--- src/rtl/vote_tally_regfile_if.sv ---
// Ballot-side and display-side signal bundle for vote_tally_regfile.
// The slave modport is the tally block; the master modport is its environment.
interface vote_tally_regfile_if #(
    parameter int SEL_W = 2,
    parameter int CNT_W = 8,
    parameter int TOT_W = 10
);
    logic             open_poll;
    logic             close_poll;
    logic             cast_valid;
    logic [SEL_W-1:0] cast_sel;
    logic             cast_ready;
    logic [SEL_W-1:0] rd_addr;
    logic [CNT_W-1:0] rd_data;
    logic [TOT_W-1:0] total_votes;
    logic [1:0]       poll_state;
    logic             sat_flag;
    logic             bad_sel;

    modport master (
        output open_poll, close_poll, cast_valid, cast_sel, rd_addr,
        input  cast_ready, rd_data, total_votes, poll_state, sat_flag, bad_sel
    );

    modport slave (
        input  open_poll, close_poll, cast_valid, cast_sel, rd_addr,
        output cast_ready, rd_data, total_votes, poll_state, sat_flag, bad_sel
    );
endinterface

--- src/rtl/vote_tally_regfile.sv ---
// Per-candidate saturating vote counters with poll sequencing (IDLE/OPEN/CLOSED),
// one-vote-per-two-cycles acceptance and a registered read port.
module vote_tally_regfile #(
    parameter int NUM_CAND = 4,
    parameter int CNT_W    = 8,
    parameter int SEL_W    = 2,
    parameter int TOT_W    = 10
) (
    input logic                clk,
    input logic                rst,
    vote_tally_regfile_if.slave bus
);
    typedef enum logic [1:0] {
        ST_IDLE   = 2'b00,
        ST_OPEN   = 2'b01,
        ST_CLOSED = 2'b10
    } state_t;

    localparam logic [CNT_W-1:0] CNT_MAX      = '1;
    localparam logic [SEL_W:0]   NUM_CAND_EXT = (SEL_W+1)'(NUM_CAND);

    function automatic logic [CNT_W-1:0] sat_inc(input logic [CNT_W-1:0] v);
        return (v == CNT_MAX) ? v : v + 1'b1;
    endfunction

    function automatic logic at_max(input logic [CNT_W-1:0] v);
        return v == CNT_MAX;
    endfunction

    state_t           state_q, state_d;
    logic             lock_q, lock_d;
    logic [CNT_W-1:0] cnt_q [NUM_CAND];
    logic [CNT_W-1:0] cnt_d [NUM_CAND];
    logic [TOT_W-1:0] total_q, total_d;
    logic [CNT_W-1:0] rd_data_q, rd_data_d;
    logic             sat_q, sat_d;
    logic             bad_q, bad_d;

    logic             cast_ready;
    logic             accept;
    logic             sel_ok;
    logic [CNT_W-1:0] sel_cnt;

    always_comb begin
        cast_ready = (state_q == ST_OPEN) && !lock_q;
        // close_poll wins over a same-cycle cast, so the vote is never seen
        accept     = bus.cast_valid && cast_ready && !bus.close_poll;
        sel_ok     = {1'b0, bus.cast_sel} < NUM_CAND_EXT;

        sel_cnt   = '0;
        rd_data_d = '0;
        for (int i = 0; i < NUM_CAND; i++) begin
            if (bus.cast_sel == SEL_W'(i)) sel_cnt   = cnt_q[i];
            if (bus.rd_addr  == SEL_W'(i)) rd_data_d = cnt_q[i];
        end

        state_d = state_q;
        lock_d  = 1'b0;
        cnt_d   = cnt_q;
        total_d = total_q;
        sat_d   = sat_q;
        bad_d   = 1'b0;

        case (state_q)
            ST_IDLE: begin
                if (bus.open_poll) begin
                    state_d = ST_OPEN;
                    for (int i = 0; i < NUM_CAND; i++) cnt_d[i] = '0;
                    total_d = '0;
                    sat_d   = 1'b0;
                end
            end
            ST_OPEN: begin
                if (bus.close_poll) begin
                    state_d = ST_CLOSED;
                end else if (accept) begin
                    lock_d = 1'b1;
                    if (!sel_ok) begin
                        bad_d = 1'b1;
                    end else if (at_max(sel_cnt)) begin
                        sat_d = 1'b1;
                    end else begin
                        for (int i = 0; i < NUM_CAND; i++)
                            if (bus.cast_sel == SEL_W'(i)) cnt_d[i] = sat_inc(cnt_q[i]);
                        // total cannot overflow: TOT_W covers NUM_CAND full counters
                        total_d = total_q + 1'b1;
                    end
                end
            end
            default: ;
        endcase
    end

    always_ff @(posedge clk or posedge rst) begin
        if (rst) begin
            state_q   <= ST_IDLE;
            lock_q    <= 1'b0;
            for (int i = 0; i < NUM_CAND; i++) cnt_q[i] <= '0;
            total_q   <= '0;
            rd_data_q <= '0;
            sat_q     <= 1'b0;
            bad_q     <= 1'b0;
        end else begin
            state_q   <= state_d;
            lock_q    <= lock_d;
            cnt_q     <= cnt_d;
            total_q   <= total_d;
            rd_data_q <= rd_data_d;
            sat_q     <= sat_d;
            bad_q     <= bad_d;
        end
    end

    assign bus.cast_ready  = cast_ready;
    assign bus.rd_data     = rd_data_q;
    assign bus.total_votes = total_q;
    assign bus.poll_state  = state_q;
    assign bus.sat_flag    = sat_q;
    assign bus.bad_sel     = bad_q;
endmodule
--- src/flat_wrapper.sv ---
// flat-port wrapper written by rule: the top's interface ports become plain ports
module vote_tally_regfile_flat 
#(
    parameter int NUM_CAND = 4,
    parameter int CNT_W    = 8,
    parameter int SEL_W    = 2,
    parameter int TOT_W    = 10
)
  (clk, rst, bus_open_poll, bus_close_poll, bus_cast_valid, bus_cast_sel, bus_rd_addr, bus_cast_ready, bus_rd_data, bus_total_votes, bus_poll_state, bus_sat_flag, bus_bad_sel);
  vote_tally_regfile_if #(.SEL_W(SEL_W), .CNT_W(CNT_W), .TOT_W(TOT_W)) bus_i ();
  input logic clk;
  input logic rst;
  input wire logic [$bits(bus_i.open_poll)-1:0] bus_open_poll;
  input wire logic [$bits(bus_i.close_poll)-1:0] bus_close_poll;
  input wire logic [$bits(bus_i.cast_valid)-1:0] bus_cast_valid;
  input wire logic [$bits(bus_i.cast_sel)-1:0] bus_cast_sel;
  input wire logic [$bits(bus_i.rd_addr)-1:0] bus_rd_addr;
  output wire logic [$bits(bus_i.cast_ready)-1:0] bus_cast_ready;
  output wire logic [$bits(bus_i.rd_data)-1:0] bus_rd_data;
  output wire logic [$bits(bus_i.total_votes)-1:0] bus_total_votes;
  output wire logic [$bits(bus_i.poll_state)-1:0] bus_poll_state;
  output wire logic [$bits(bus_i.sat_flag)-1:0] bus_sat_flag;
  output wire logic [$bits(bus_i.bad_sel)-1:0] bus_bad_sel;
  assign bus_i.open_poll = bus_open_poll;
  assign bus_i.close_poll = bus_close_poll;
  assign bus_i.cast_valid = bus_cast_valid;
  assign bus_i.cast_sel = bus_cast_sel;
  assign bus_i.rd_addr = bus_rd_addr;
  assign bus_cast_ready = bus_i.cast_ready;
  assign bus_rd_data = bus_i.rd_data;
  assign bus_total_votes = bus_i.total_votes;
  assign bus_poll_state = bus_i.poll_state;
  assign bus_sat_flag = bus_i.sat_flag;
  assign bus_bad_sel = bus_i.bad_sel;
  vote_tally_regfile #(.NUM_CAND(NUM_CAND), .CNT_W(CNT_W), .SEL_W(SEL_W), .TOT_W(TOT_W)) u_core (.clk(clk), .rst(rst), .bus(bus_i));
endmodule
--- config.mk ---
export PLATFORM = asap7
export DESIGN_NAME = vote_tally_regfile_flat
export DESIGN_NICKNAME = d
export VERILOG_FILES = /design/src/rtl/vote_tally_regfile_if.sv /design/src/rtl/vote_tally_regfile.sv /design/src/flat_wrapper.sv
export SDC_FILE = /design/constraint.sdc
export NUM_CORES = 1
export LEC_CHECK = 0
export BUFFER_PORTS_ARGS = -buffer_cell BUFx2_ASAP7_75t_R
export CORE_MARGIN = 0.75
export CORE_UTILIZATION = 35
export CORNER = WC
export DETAILED_ROUTE_END_ITERATION = 6
export GPL_ROUTABILITY_DRIVEN = 0
export GPL_TIMING_DRIVEN = 1
export SKIP_CTS_REPAIR_TIMING = 1
export SYNTH_ARGS = -nofsm -noshare
export SYNTH_HDL_FRONTEND = slang
export SYNTH_SLANG_ARGS = --single-unit
--- constraint.sdc ---
# times in ps, capacitances in fF
create_clock -name clk -period 600 [get_ports clk]
set_clock_uncertainty 10 [all_clocks]
set_input_delay 0 -clock clk [delete_from_list [all_inputs] [get_ports clk]]
set_output_delay 0 -clock clk [all_outputs]
set_load 2 [all_outputs]
--- asap7_excerpts/config.mk ---
# From asap7/config.mk (excerpt)
# The design's config.mk overrides what is set with ?=.
export DONT_USE_CELLS          = *x1p*_ASAP7* *xp*_ASAP7*
export DONT_USE_CELLS          += SDF* ICG*
export MIN_ROUTING_LAYER       ?= M2
export MIN_CLK_ROUTING_LAYER   ?= M4
export MAX_ROUTING_LAYER       ?= M7
--- asap7_excerpts/tech.lef ---
# From asap7/lef/asap7_tech_1x_201209.lef (excerpt)
LAYER M1
  TYPE ROUTING ;
  DIRECTION VERTICAL ;
  PITCH 0.036 ;
  WIDTH 0.018 ;
END M1
LAYER M2
  TYPE ROUTING ;
  DIRECTION HORIZONTAL ;
  WIDTH 0.018 ;
  PITCH 0.045 0.036 ;
END M2
LAYER M3
  TYPE ROUTING ;
  DIRECTION VERTICAL ;
  PITCH 0.036 ;
  WIDTH 0.018 ;
END M3
LAYER M4
  TYPE ROUTING ;
  DIRECTION HORIZONTAL ;
  PITCH 0.048 ;
  WIDTH 0.024 ;
END M4
LAYER M5
  TYPE ROUTING ;
  DIRECTION VERTICAL ;
  PITCH 0.048 ;
  WIDTH 0.024 ;
END M5
LAYER M6
  TYPE ROUTING ;
  DIRECTION HORIZONTAL ;
  PITCH 0.064 ;
  WIDTH 0.032 ;
END M6
LAYER M7
  TYPE ROUTING ;
  DIRECTION VERTICAL ;
  PITCH 0.064 ;
  WIDTH 0.032 ;
  TYPE ROUTING ;
  DIRECTION VERTICAL ;
END M7
# From asap7/lef/asap7sc7p5t_28_R_1x_220121a.lef (excerpt)
SITE asap7sc7p5t
  CLASS CORE ;
  SIZE 0.054 BY 0.270 ;
END asap7sc7p5t
--- asap7_excerpts/setRC.tcl ---
# From asap7/setRC.tcl (excerpt)
# Resistance in kohm and capacitance in fF, per um of wire. Final timing uses extracted values instead.
set_layer_rc -layer M2 -resistance 4.62311E-02 -capacitance 1.84542E-01
set_layer_rc -layer M3 -resistance 3.63251E-02 -capacitance 1.53955E-01
set_layer_rc -layer M4 -resistance 2.03083E-02 -capacitance 1.89434E-01
set_layer_rc -layer M5 -resistance 1.93005E-02 -capacitance 1.71593E-01
set_layer_rc -layer M6 -resistance 1.18619E-02 -capacitance 1.76146E-01
set_layer_rc -layer M7 -resistance 1.25311E-02 -capacitance 1.47030E-01
set_wire_rc -signal -resistance 3.23151E-02 -capacitance 1.73323E-01
set_wire_rc -clock -resistance 5.13971E-02 -capacitance 1.44549E-01
--- asap7_excerpts/cells.lib ---
/* An excerpt, not the whole library; the values are those that the flow read. Cells: for some kinds
   of gate, the type with the most total area after synthesis of the first run. Some cells of the
   worst setup path after layout of the first run are included. Delay tables are given for some arcs
   of that path, cut to the rows and columns near its slews and loads. Of an arc's conditions, only
   those that set its delay on the path are kept. The other tables are samples, cut to their first
   index points. Units and nominal conditions, the same in each file, are given once. Other cells,
   attributes and tables are omitted. */
/* asap7/lib/NLDM/asap7sc7p5t_AO_RVT_SS_nldm_211120.lib.gz */
library (asap7sc7p5t_AO_RVT_SS_nldm_211120) {
  delay_model : table_lookup;
  capacitive_load_unit (1,ff);
  leakage_power_unit : "1pW";
  time_unit : "1ps";
  voltage_unit : "1V";
  nom_temperature : 100;
  nom_voltage : 0.63;
  operating_conditions (PVT_0P63V_100C) {
    process : 1;
    temperature : 100;
    voltage : 0.63;
  }
  lu_table_template (delay_template_7x7_x1) {
    variable_1 : input_net_transition;
    variable_2 : total_output_net_capacitance;
  }
  cell (AO21x1_ASAP7_75t_R) {
    area : 0.08748;
    leakage_power () {
      value : 1595.57;
    }
    pin (Y) {
      direction : output;
      function : "(A1 * A2) + (B)";
      timing () {
        related_pin : "A1";
        timing_sense : positive_unate;
        timing_type : combinational;
        cell_rise (delay_template_7x7_x1) {
          index_1 ("20, 40, 80");
          index_2 ("5.76, 11.52");
          values ( \
            "61.6233, 98.5143", \
            "66.1337, 103.036", \
            "73.0159, 109.924" \
          );
        }
      }
    }
    pin (A1) {
      direction : input;
      capacitance : 0.514506;
    }
    pin (A2) {
      direction : input;
      capacitance : 0.528252;
    }
    pin (B) {
      direction : input;
      capacitance : 0.529141;
    }
  }
}
/* asap7/lib/NLDM/asap7sc7p5t_INVBUF_RVT_SS_nldm_220122.lib.gz */
library (asap7sc7p5t_INVBUF_RVT_SS_nldm_211120) {
  lu_table_template (delay_template_7x7_x1) {
    variable_1 : input_net_transition;
    variable_2 : total_output_net_capacitance;
  }
  power_lut_template (power_template_7x7_x1) {
    variable_1 : input_transition_time;
    variable_2 : total_output_net_capacitance;
  }
  cell (INVx1_ASAP7_75t_R) {
    area : 0.04374;
    leakage_power () {
      value : 707.158;
    }
    pin (Y) {
      direction : output;
      function : "!A";
      timing () {
        related_pin : "A";
        timing_sense : negative_unate;
        timing_type : combinational;
        cell_rise (delay_template_7x7_x1) {
          index_1 ("10, 20, 40");
          index_2 ("0.72, 1.44");
          values ( \
            "11.7055, 16.4251", \
            "15.21, 20.0288", \
            "20.1677, 26.8262" \
          );
        }
      }
      internal_power () {
        related_pin : "A";
        rise_power (power_template_7x7_x1) {
          index_1 ("5, 10, 20");
          index_2 ("0.72, 1.44, 2.88");
          values ( \
            "0.0958784, 0.0973585, 0.0984107", \
            "0.0931376, 0.0952473, 0.0964876", \
            "0.0899971, 0.0914557, 0.09301" \
          );
        }
      }
    }
    pin (A) {
      direction : input;
      capacitance : 0.578766;
    }
  }
}
/* asap7/lib/NLDM/asap7sc7p5t_OA_RVT_SS_nldm_211120.lib.gz */
library (asap7sc7p5t_OA_RVT_SS_nldm_211120) {
  lu_table_template (delay_template_7x7_x1) {
    variable_1 : input_net_transition;
    variable_2 : total_output_net_capacitance;
  }
  cell (OAI22x1_ASAP7_75t_R) {
    area : 0.1458;
    pin (Y) {
      direction : output;
      function : "(!A1 * !A2) + (!B1 * !B2)";
      timing () {
        related_pin : "B2";
        timing_sense : negative_unate;
        timing_type : combinational;
        when : "(A1 * !A2 * !B1)";
        cell_fall (delay_template_7x7_x1) {
          index_1 ("80, 160, 320");
          index_2 ("0.72, 1.44");
          values ( \
            "26.8599, 31.8169", \
            "34.8337, 41.5447", \
            "44.9916, 54.2819" \
          );
        }
      }
    }
    pin (A1) {
      direction : input;
      capacitance : 0.986373;
    }
    pin (A2) {
      direction : input;
      capacitance : 1.12479;
    }
    pin (B1) {
      direction : input;
      capacitance : 0.900174;
    }
    pin (B2) {
      direction : input;
      capacitance : 1.03847;
    }
  }
}
/* asap7/lib/NLDM/asap7sc7p5t_SEQ_RVT_SS_nldm_220123.lib */
library (asap7sc7p5t_SEQ_RVT_SS_nldm_220123) {
  lu_table_template (delay_template_7x7) {
    variable_1 : input_net_transition;
    variable_2 : total_output_net_capacitance;
  }
  power_lut_template (passive_power_template_7x1) {
    variable_1 : input_transition_time;
  }
  cell (DFFASRHQNx1_ASAP7_75t_R) {
    area : 0.37908;
    leakage_power () {
      value : 4004.39;
    }
    pin (QN) {
      direction : output;
      function : "IQN";
      timing () {
        related_pin : "CLK";
        timing_sense : non_unate;
        timing_type : rising_edge;
        cell_fall (delay_template_7x7) {
          index_1 ("40, 80, 160");
          index_2 ("2.88, 5.76, 11.52");
          values ( \
            "116.347, 136.878, 169.595", \
            "127.4, 147.952, 180.674", \
            "143.06, 163.615, 196.357" \
          );
        }
      }
    }
    pin (CLK) {
      direction : input;
      capacitance : 0.433982;
      internal_power () {
        when : "(!D * !RESETN * !SETN * !QN)";
        rise_power (passive_power_template_7x1) {
          index_1 ("5, 10");
          values ( \
            "0.212268, 0.210696" \
          );
        }
      }
    }
    pin (D) {
      direction : input;
      capacitance : 0.527811;
    }
    pin (RESETN) {
      direction : input;
      capacitance : 0.704025;
    }
    pin (SETN) {
      direction : input;
      capacitance : 1.02641;
    }
    ff (IQN,IQNN) {
      clear : "!SETN";
      clocked_on : "CLK";
      next_state : "!D";
      preset : "!RESETN";
    }
  }
}
/* asap7/lib/NLDM/asap7sc7p5t_SIMPLE_RVT_SS_nldm_211120.lib.gz */
library (asap7sc7p5t_SIMPLE_RVT_SS_nldm_211120) {
  lu_table_template (delay_template_7x7_x1) {
    variable_1 : input_net_transition;
    variable_2 : total_output_net_capacitance;
  }
  cell (AND2x2_ASAP7_75t_R) {
    area : 0.08748;
    pin (Y) {
      direction : output;
      function : "(A * B)";
      timing () {
        related_pin : "A";
        timing_sense : positive_unate;
        timing_type : combinational;
        cell_fall (delay_template_7x7_x1) {
          index_1 ("40, 80, 160");
          index_2 ("1.44, 2.88, 5.76");
          values ( \
            "42.3114, 47.0452, 55.0957", \
            "54.4402, 59.4088, 67.629", \
            "70.7507, 76.2048, 84.874" \
          );
        }
      }
    }
    pin (A) {
      direction : input;
      capacitance : 0.447496;
    }
    pin (B) {
      direction : input;
      capacitance : 0.490388;
    }
  }
  cell (NOR2x1_ASAP7_75t_R) {
    area : 0.08748;
    pin (Y) {
      direction : output;
      function : "(!A * !B)";
      timing () {
        related_pin : "A";
        timing_sense : negative_unate;
        timing_type : combinational;
        cell_fall (delay_template_7x7_x1) {
          index_1 ("80, 160");
          index_2 ("2.88, 5.76, 11.52");
          values ( \
            "49.1963, 65.5221, 93.3472", \
            "68.5181, 90.6727, 124.382" \
          );
        }
      }
    }
    pin (A) {
      direction : input;
      capacitance : 0.940205;
    }
    pin (B) {
      direction : input;
      capacitance : 0.955654;
    }
  }
  cell (OR4x1_ASAP7_75t_R) {
    area : 0.10206;
    leakage_power () {
      value : 1032.95;
    }
    pin (Y) {
      direction : output;
      function : "(A) + (B) + (C) + (D)";
    }
    pin (A) {
      direction : input;
      capacitance : 0.553988;
    }
    pin (B) {
      direction : input;
      capacitance : 0.50988;
    }
    pin (C) {
      direction : input;
      capacitance : 0.505853;
    }
    pin (D) {
      direction : input;
      capacitance : 0.524946;
    }
  }
}
Use of the excerpt's cells after synthesis of the first run.
Instances and area: DFFASRHQNx1 (number 54, area 20.470 um2); INVx1 (number 54, area 2.362 um2); AO21x1 (number 24, area 2.100 um2); OR4x1 (number 20, area 2.041 um2); OAI22x1 (number 11, area 1.604 um2); NOR2x1 (number 16, area 1.400 um2); AND2x2 (number 13, area 1.137 um2); other types (29) (number 180, area 18.954 um2); total (number 372, area 50.068 um2).

Cell delays on the worst setup path of the routed design of the first run. Extracted parasitics: loads include the wires, and delays are computed at the effective capacitance, not at the whole load.

Path kind: reg-to-reg. Launch clock arrival: 86.3 ps.

Arcs: DFFASRHQNx1 (timing arc CLK to QN, edges rise to fall, wire delay to the input 0.0 ps, input slew 43.3 ps, load capacitance 6.13 fF, cell delay 139.6 ps); AND2x2 (timing arc A to Y, edges fall to fall, wire delay to the input 0.5 ps, input slew 92.5 ps, load capacitance 1.70 fF, cell delay 57.9 ps); INVx1 (timing arc A to Y, edges fall to rise, wire delay to the input 0.1 ps, input slew 19.5 ps, load capacitance 1.43 fF, cell delay 19.7 ps); AO21x1 (timing arc A1 to Y, edges rise to rise, wire delay to the input 0.0 ps, input slew 25.9 ps, load capacitance 7.51 fF, cell delay 73.6 ps); NOR2x1 (timing arc A to Y, edges rise to fall, wire delay to the input 0.4 ps, input slew 116.9 ps, load capacitance 4.11 fF, cell delay 66.0 ps); OAI21x1 (timing arc A2 to Y, edges fall to rise, wire delay to the input 0.3 ps, input slew 72.1 ps, load capacitance 11.83 fF, cell delay 102.1 ps); OAI22x1 (timing arc B2 to Y, edges rise to fall, wire delay to the input 1.1 ps, input slew 185.8 ps, load capacitance 0.65 fF, cell delay 35.8 ps).

Arrival time: 583.4 ps. Required time: 669.5 ps. Setup slack: 86.0 ps.

==> impl_results.md, run 1 <==
- Status: finished, final reports clean
- Sequential share of power: 49.7%
- NumNets Final: 471
- Power Dens Cells: 4070 mW/mm^2
- Sum of negative setup slack: 0 ps
- Share of the synthesized area in the top cell type: 40.9%
- Synthesized area: 50.1 um^2
- Max-Cap Viols: 0
- Period utilization: 85.7%
- Synth Flop Type: DFFASRHQNx1
- DRC violations left: 0
- DRT antenna net count: 0
- Number of synthesized register bits: 54
- I/O pins: 32
- Hold crit path type: input pin to asynchronous set/reset pin
- Synth top cells by count: DFFASRHQNx1 (54), INVx1 (54), AO21x1 (24)
- Clock transition at path regs: 43 ps
- CP Capture Type: flip-flop
- Synth-to-Final Area Change: 15.3%
- Min Clock Period, post-route: 514 ps
- Detailed-route via count: 3649
- Die span in x: 13.5 um
- Gr ovfl total: 0
- CTS buffer count: 5
- Clk Latency, worst-skew pair: 87 ps
- Distinct cell type count after synthesis: 36
- Leak pwr: 531 nW
- Share of cells above drive strength 1: 29.2%
- Sw power: 0.0000835 W
- Worst Path Arrival: 583 ps
- Worst slew margin: 26.8%
- Hpwl dp: 728 um
- Gate Count Post-Synth: 372
- FMAX: 1.95 GHz
- Starting Density: 35.3%
- Final setup margin: 86.0 ps
- CP startpoint kind: flip-flop
- IO Port Bufs: 30
- Wirelength per Cell: 1.80 um
- Synth top area cells: DFFASRHQNx1 (41%), INVx1 (4.7%), AO21x1 (4.2%)
- Int Power: 0.000151 W
- Die area: 181 um^2
- Fin Hold WS: 4.91 ps
- Warning count from the yosys run: 1
- Multi-input gate area: 24.9 um^2
- CTS tree: done
- Clock power share: 20.7%
- RSZ-0062 raised after global routing: no
- First-pass GRT wire length: 1.57 mm
- Final WL: 992 um
- Worst slack at placement: 90.1 ps
- Cell taking the most area after synthesis: DFFASRHQNx1
- Peak supply drop: 0.00119 V
- WP data required: 669 ps
- Die height: 13.5 um
- Clock sinks: 54
- Via density: 6.62
- WS Path Type: flip-flop to flip-flop
- Register area: 20.5 um^2
- Fin. max-slew vios: 0
- Fin util: 40.7%
- Initial DRT Pass Iterations: 4
- Worst-path maximum fanout: 10
- Slew at the pin with the worst max-slew slack: 234 ps
- Root buf cell: BUFx4
- Total track usage: 6.81%
- Syn Area/Cell: 0.135 um^2
- Max clock buf depth: 2
- N_diodes: 0
- Largest net degree at the start of global routing: 35
- H-tree depth: 2
- Row cnt: 44
- Seq/Total Area, Yosys: 40.9%
- Sw Ratio: 35.5%
- Core box area: 142 um^2
- Fillcell total: 709
- Power Total: 0.000235 W
- Hold Fails Final Rpt: 0
- Ys async rst share: 100%
- Comb pwr share: 29.7%
- Final setup fails: 0
- Number of global-route vias before repair: 3167
- DR iter-0 viols: 116
cell families after synthesis:
kind of cell	count (synthesis)	share of synthesized area [%]
buf+inv	80	9.17
xor+xnor	10	3.20
other cells	2	0.175
flops	54	40.9
compound gates	92	21.4
simple gates	134	25.2
critical path, cell delays in order (launching register included):
cell	delay (ps)
DFFASRHQNx1	140
AND2x2	58
INVx1	20
AO21x1	74
NOR2x1	66
OAI21x1	102
OAI22x1	36
sequential cells by signal (all words and copies together) (netlist names):
| register | count |
|---|---|
| u_core.cnt_q | 32 |
| u_core.bus.total_votes | 10 |
| u_core.bus.rd_data | 8 |
| u_core.bus.poll_state | 2 |
| u_core.bus.sat_flag | 1 |
| u_core.lock_q | 1 |
cells in the final DEF (no fill, tap or decap), types with 13 or more instances in the layout:
master	count
INVx1	53
TIEHIx1	54
AND2x2	13
OR2x2	13
OAI21x1	15
OR3x1	19
OA21x2	13
DFFASRHQNx1	54
OR4x1	20
AO21x1	24
BUFx2	55
NOR2x1	16
OA211x2	16
NAND2x1	22
power groups by stage:
stage	registers [W]	logic [W]	clock network (W)
after floorplan	0.000112	0.0000595	0
after global placement	0.000118	0.0000672	0
after detailed placement	0.000119	0.0000675	0
after CTS	0.000117	0.0000677	0.0000495
after global routing	0.000119	0.0000741	0.0000523
final	0.000117	0.0000697	0.0000486
metrics by stage:
step | area [um^2] | instances
finish | 57.8 | 551
global route | 57.8 | 551
CTS | 56.3 | 531
detailed placement | 55.3 | 523
global placement | 55.3 | 523
floorplan | 52.4 | 425
cell type report:
cell class	instances	share of cell area [%]
Clock buffer	8	1.67
Timing Repair Buffer	54	6.82
Multi-Input combinational cell	236	43.1
Sequential cell	54	35.4
Tap cell	88	4.44
Inverter	56	4.32
Tie cell	55	4.17
metal layers:
| metal | share of wire (%) | GRT usage, % | wire length, um | up-vias |
|---|---|---|---|---|
| M1 | - | - | - | 1407 |
| M2 | 42 | 16.7 | 418 | 2055 |
| M3 | 48 | 12.8 | 473 | 164 |
| M4 | 8.3 | 2.21 | 82 | 23 |
| M5 | 1.9 | 1.54 | 19 | 0 |
| M6 | 0 | 0 | 0 | 0 |
| M7 | 0 | 0 | 0 | - |
final timing paths:
path | start | to | slack (ps) | depth (start not counted)
min in group clk | bus_cast_valid | u_core.lock_q$_DFF_PP0_ | 7 | 5
setup / recovery | u_core.bus.poll_state[0]$_DFFE_PP0P_ | u_core.bus.total_votes[8]$_DFFE_PP0P_ | 86 | 6
hold / removal | rst | u_core.cnt_q[6]$_DFFE_PP0P_ | 5 | 4
max in group asynchronous | rst | u_core.bus.total_votes[7]$_DFFE_PP0P_ | 400 | 5
hold reg to reg | u_core.bus.total_votes[9]$_DFFE_PP0P_ | u_core.bus.total_votes[9]$_DFFE_PP0P_ | 74 | 1
setup reg to reg | u_core.bus.poll_state[0]$_DFFE_PP0P_ | u_core.bus.total_votes[8]$_DFFE_PP0P_ | 86 | 6
No activity file was read; power rests on OpenSTA's default activity.
==> inputs of run 2 (changes only) <==
- MAX_ROUTING_LAYER: default -> M5
==> impl_results.md, run 2 (synthesis gave the netlist of run 1 again) <==
- Via density: 6.61
- CTS buffer count: 5
- Worst Path Arrival: 564 ps
- RSZ-0062 raised after global routing: no
- DRT antenna net count: 0
- Clk Latency, worst-skew pair: 89 ps
- Finished Cell Area: 57.7 um^2
- Initial DRT Pass Iterations: 5
- Starting Density: 35.3%
- M4 WL post-DR: 66 um
- Worst-path maximum fanout: 7
- NumNets Final: 471
- Row cnt: 44
- Wirelength per Cell: 1.82 um
- CP Capture Type: flip-flop
- Total track usage: 8.98%
- Gr ovfl total: 0
- Sum of negative setup slack: 0 ps
- Final WL: 1.00 mm
- R2r setup slk: 87 ps
- Final setup fails: 0
- WS Path Type: flip-flop to flip-flop
- Min Clock Period, post-route: 513 ps
- Hpwl dp: 735 um
- Core box area: 142 um^2
- Detailed-route via count: 3644
- Peak supply drop: 0.00105 V
- Synth-to-Final Area Change: 15.2%
- I/O pins: 32
- Leak pwr: 529 nW
- Number of global-route vias before repair: 3186
- Final setup margin: 86.5 ps
- Routed wl M3: 491 um
- Die height: 13.5 um
- R2R depth: 6
- Worst slew margin: 27.4%
- First-pass GRT wire length: 1.58 mm
- N_diodes: 0
- Number of flip-flops in the largest register: 32
- Largest Register: u_core.cnt_q
- Power Total: 0.000233 W
- R2R Path End: u_core.cnt_q[17]$_DFFE_PP0P_
- Clock transition at path regs: 48 ps
- Largest net degree at the start of global routing: 35
- Period utilization: 85.6%
- Worst Hold End: u_core.lock_q$_DFF_PP0_
- WL M2: 420 um
- Max-Cap Viols: 0
- FMAX: 1.95 GHz
- DR iter-0 viols: 115
- Clock sinks: 54
- Cells on Worst Hold Path: 5
- Root buf cell: BUFx4
- Hold Fails Final Rpt: 0
- Power Dens Cells: 4030 mW/mm^2
- CTS tree: done
- Placed Area: 55.3 um^2
- Worst slack at placement: 91.5 ps
- CP startpoint kind: flip-flop
- Status: finished, final reports clean
- Share of cells above drive strength 1: 29.2%
- Die span in x: 13.5 um
- Hold crit path type: input pin to flip-flop
- H-tree depth: 2
- Slew at the pin with the worst max-slew slack: 232 ps
- Fin. max-slew vios: 0
- IO Port Bufs: 30
- Worst hold start: bus_cast_valid
- Die area: 181 um^2
- Most frequent cells in the layout: BUFx2 (54), DFFASRHQNx1 (54), TIEHIx1 (54)
- WP data required: 650 ps
- DRC violations left: 0
- Max clock buf depth: 2
- Worst reg2reg path startpoint: u_core.cnt_q[16]$_DFFE_PP0P_
-- run 2: changes by cell type in the layout (fill, tap and decap cells not counted) --
cell,previous run,this run
INVx6,0,1
BUFx10,1,0
BUFx2,55,54
INVx4,0,1
-- run 2: critical path, cell delays in order (launching register included) --
cell         delay [ps]
DFFASRHQNx1         141
OR3x1                83
OR5x1                84
NAND3x1              46
OR2x2                51
OA211x2              41
OR2x2                27
-- run 2: report_power, final --
part	leakage (nW)	switching [W]	internal (W)
clock	15.1	0.0000281	0.0000180
sequential	129	0.0000249	0.0000918
combinational	384	0.0000332	0.0000363
total	529	0.0000861	0.000146
-- run 2: worst max path at each step --
stage,endpoint,start,cells after the start,slack [ps]
floorplan,u_core.cnt_q[14]$_DFFE_PP0P_,u_core.cnt_q[8]$_DFFE_PP0P_,8,100
detailed placement,u_core.bus.total_votes[1]$_DFFE_PP0P_,u_core.bus.poll_state[0]$_DFFE_PP0P_,6,92
CTS,u_core.cnt_q[17]$_DFFE_PP0P_,u_core.cnt_q[16]$_DFFE_PP0P_,6,89
global route,u_core.bus.total_votes[1]$_DFFE_PP0P_,u_core.bus.poll_state[0]$_DFFE_PP0P_,6,71
finish,u_core.cnt_q[17]$_DFFE_PP0P_,u_core.cnt_q[16]$_DFFE_PP0P_,6,87
global placement,u_core.bus.total_votes[1]$_DFFE_PP0P_,u_core.bus.poll_state[0]$_DFFE_PP0P_,6,101
-- run 2: final cells by class --
cell class	count	area [um^2]
Multi-Input combinational cell	236	24.9
Tap cell	88	2.57
Tie cell	55	2.41
Sequential cell	54	20.5
Timing Repair Buffer	54	3.94
Clock buffer	6	0.685
Inverter	56	2.49
Clock inverter	2	0.204
Fill cell	734	84.1
-- run 2: per-stage QoR --
| step | std cells | hold slack, ps | util (%) |
|---|---|---|---|
| 2_1_floorplan | 425 | -17.4 | - |
| 3_3_place_gp | 523 | 16.7 | 39.0 |
| 3_5_place_dp | 523 | 15.6 | 39.0 |
| 4_1_cts | 531 | -90.0 | 39.7 |
| 5_1_grt | 551 | 2.39 | 40.7 |
| 6_report | 551 | 4.33 | 40.7 |
-- run 2: per-layer routing --
layer,global-route usage [%],share of wire [%],vias up
M6,-,0,0
M7,-,0,-
M3,13.1,49,149
M2,17.1,42,2067
M1,-,-,1407
M5,1.94,2.2,0
M4,1.52,6.6,21
==> inputs of run 3 (changes only) <==
- PLACE_DENSITY_LB_ADDON: default -> 0.12
==> impl_results.md, run 3 (synthesis gave the netlist of run 1 again) <==
- Gr ovfl total: 0
- N_diodes: 0
- Number of global-route vias before repair: 3253
- Worst path bufs/invs: 0
- Finished Cell Area: 57.8 um^2
- Worst-path maximum fanout: 11
- H-tree depth: 2
- RSZ-0062 raised after global routing: no
- Fin Hold WS: -0.919 ps
- DRT antenna net count: 0
- I/O pins: 32
- WP data required: 672 ps
- Hpwl dp: 746 um
- Max clock buf depth: 2
- Clock sinks: 54
- Row cnt: 44
- Synth-to-Final Area Change: 15.4%
- Hold Fails Final Rpt: 5
- Worst slew margin: 35.1%
- Crit-path slowest cell: DFFASRHQNx1
- Core box area: 142 um^2
- Most frequent cells in the layout: DFFASRHQNx1 (54), TIEHIx1 (54), INVx1 (53), BUFx2 (53), AO21x1 (24)
- Largest net degree at the start of global routing: 33
- Min Clock Period, post-route: 516 ps
- Period utilization: 85.9%
- Sum of negative setup slack: 0 ps
- Placed Area: 55.3 um^2
- Worst Setup EP: u_core.bus.total_votes[5]$_DFFE_PP0P_
- DR iter-0 viols: 67
- Clk Latency, worst-skew pair: 89 ps
- R2R Path End: u_core.bus.total_votes[5]$_DFFE_PP0P_
- Share of cells above drive strength 1: 29.2%
- Number of flip-flops in the largest register: 32
- CP top delay family: compound AO/OA/AOI/OAI gates
- Slew at the pin with the worst max-slew slack: 208 ps
- Crit path depth: 6
- Fillcell total: 749
- Wirelength per Cell: 1.91 um
- Fin. max-slew vios: 0
- Power Dens Cells: 4090 mW/mm^2
- Largest Register: u_core.cnt_q
- Crit path cell chain: OR4x1, OA31x2, AO32x1, OA21x2, OAI21x1, OAI22x1
- Die area: 181 um^2
- CP Capture Type: flip-flop
- CP startpoint kind: flip-flop
- Fin util: 40.8%
- Clock transition at path regs: 44 ps
- Worst reg2reg path startpoint: u_core.cnt_q[28]$_DFFE_PP0P_
- CTS tree: done
- DRC violations left: 0
- Crit path from: u_core.cnt_q[28]$_DFFE_PP0P_
- CP max stage delay: 131 ps
- Hold crit path type: input pin to asynchronous set/reset pin
- Root buf cell: BUFx4
- Detailed-route via count: 3651
- Worst Path Arrival: 587 ps
- Max-Cap Viols: 0
- Initial DRT Pass Iterations: 4
- FMAX: 1.94 GHz
- R2r setup slk: 84 ps
- Final WL: 1.05 mm
- Peak supply drop: 0.00153 V
- IO Port Bufs: 30
- Die span in x: 13.5 um
- WS Path Type: flip-flop to flip-flop
- Total track usage: 9.52%
- Final setup fails: 0
- Leak pwr: 531 nW
- CTS buffer count: 5
- Starting Density: 35.3%
- First-pass GRT wire length: 1.64 mm
- Failing checks: negative hold slack
- R2R depth: 6
- NumNets Final: 471
- Die height: 13.5 um
- Status: complete, but fails checks
- Via density: 6.63
## run 3: cell types whose count changed in the layout (fill, tap and decap cells not counted)
cell / delta
BUFx10: +2
BUFx2: -1
BUFx3: +1
BUFx8: -1
INVx3: +1
INVx4: -1
INVx6: -1
## run 3: worst min-delay path by stage
stage	startpoint	end	slack (ps)	depth (start not counted)
final	rst	u_core.bus.total_votes[5]$_DFFE_PP0P_	-0.9	5
after global routing	rst	u_core.bus.total_votes[5]$_DFFE_PP0P_	0.09	5
after CTS	bus_close_poll	u_core.bus.poll_state[0]$_DFFE_PP0P_	-89	2
after detailed placement	bus_close_poll	u_core.bus.poll_state[0]$_DFFE_PP0P_	16	2
after global placement	bus_close_poll	u_core.bus.poll_state[0]$_DFFE_PP0P_	17	2
after floorplan	bus_close_poll	u_core.bus.poll_state[0]$_DFFE_PP0P_	-17	1
## run 3: area by class of cell
type                       instances  area (um^2)  area share [%]
clock buffer                       7        0.919            1.59
multi-input combinational        236         24.9            43.1
clock inverter                     1       0.0729           0.126
timing repair buffer              54         3.95            6.84
tie                               55         2.41            4.16
inverter                          56         2.49            4.31
sequential                        54         20.5            35.4
tap                               88         2.57            4.44
## run 3: tightest hold or removal path: cells and delay by family
kind | cells | cell delay, ps
buffers and inverters | 5 | 148
## run 3: metrics by stage
stage | instances | total power [W] | worst slack [ps] | hold WS, ps
5_1_grt | 551 | 0.000246 | 67.6 | 0.0877
2_1_floorplan | 425 | 0.000172 | 99.7 | -17.4
3_3_place_gp | 522 | 0.000186 | 93.1 | 16.6
6_report | 551 | 0.000237 | 84.5 | -0.919
3_5_place_dp | 522 | 0.000186 | 90.8 | 15.6
4_1_cts | 530 | 0.000236 | 88.2 | -88.8
## run 3: metal layers
metal  global-route usage, %  wire [um]
M7                         -          0
M6                         -          0
M5                      1.63         18
M4                      2.16         60
M3                      13.3        476
M2                      18.8        499
## run 3: report_power, final
part           leakage, nW   total, W  switching (W)  internal [W]
combinational          384  0.0000693      0.0000328     0.0000362
clock                 17.8  0.0000505      0.0000272     0.0000234
sequential             129   0.000117      0.0000248     0.0000917
total                  531   0.000237      0.0000847      0.000151
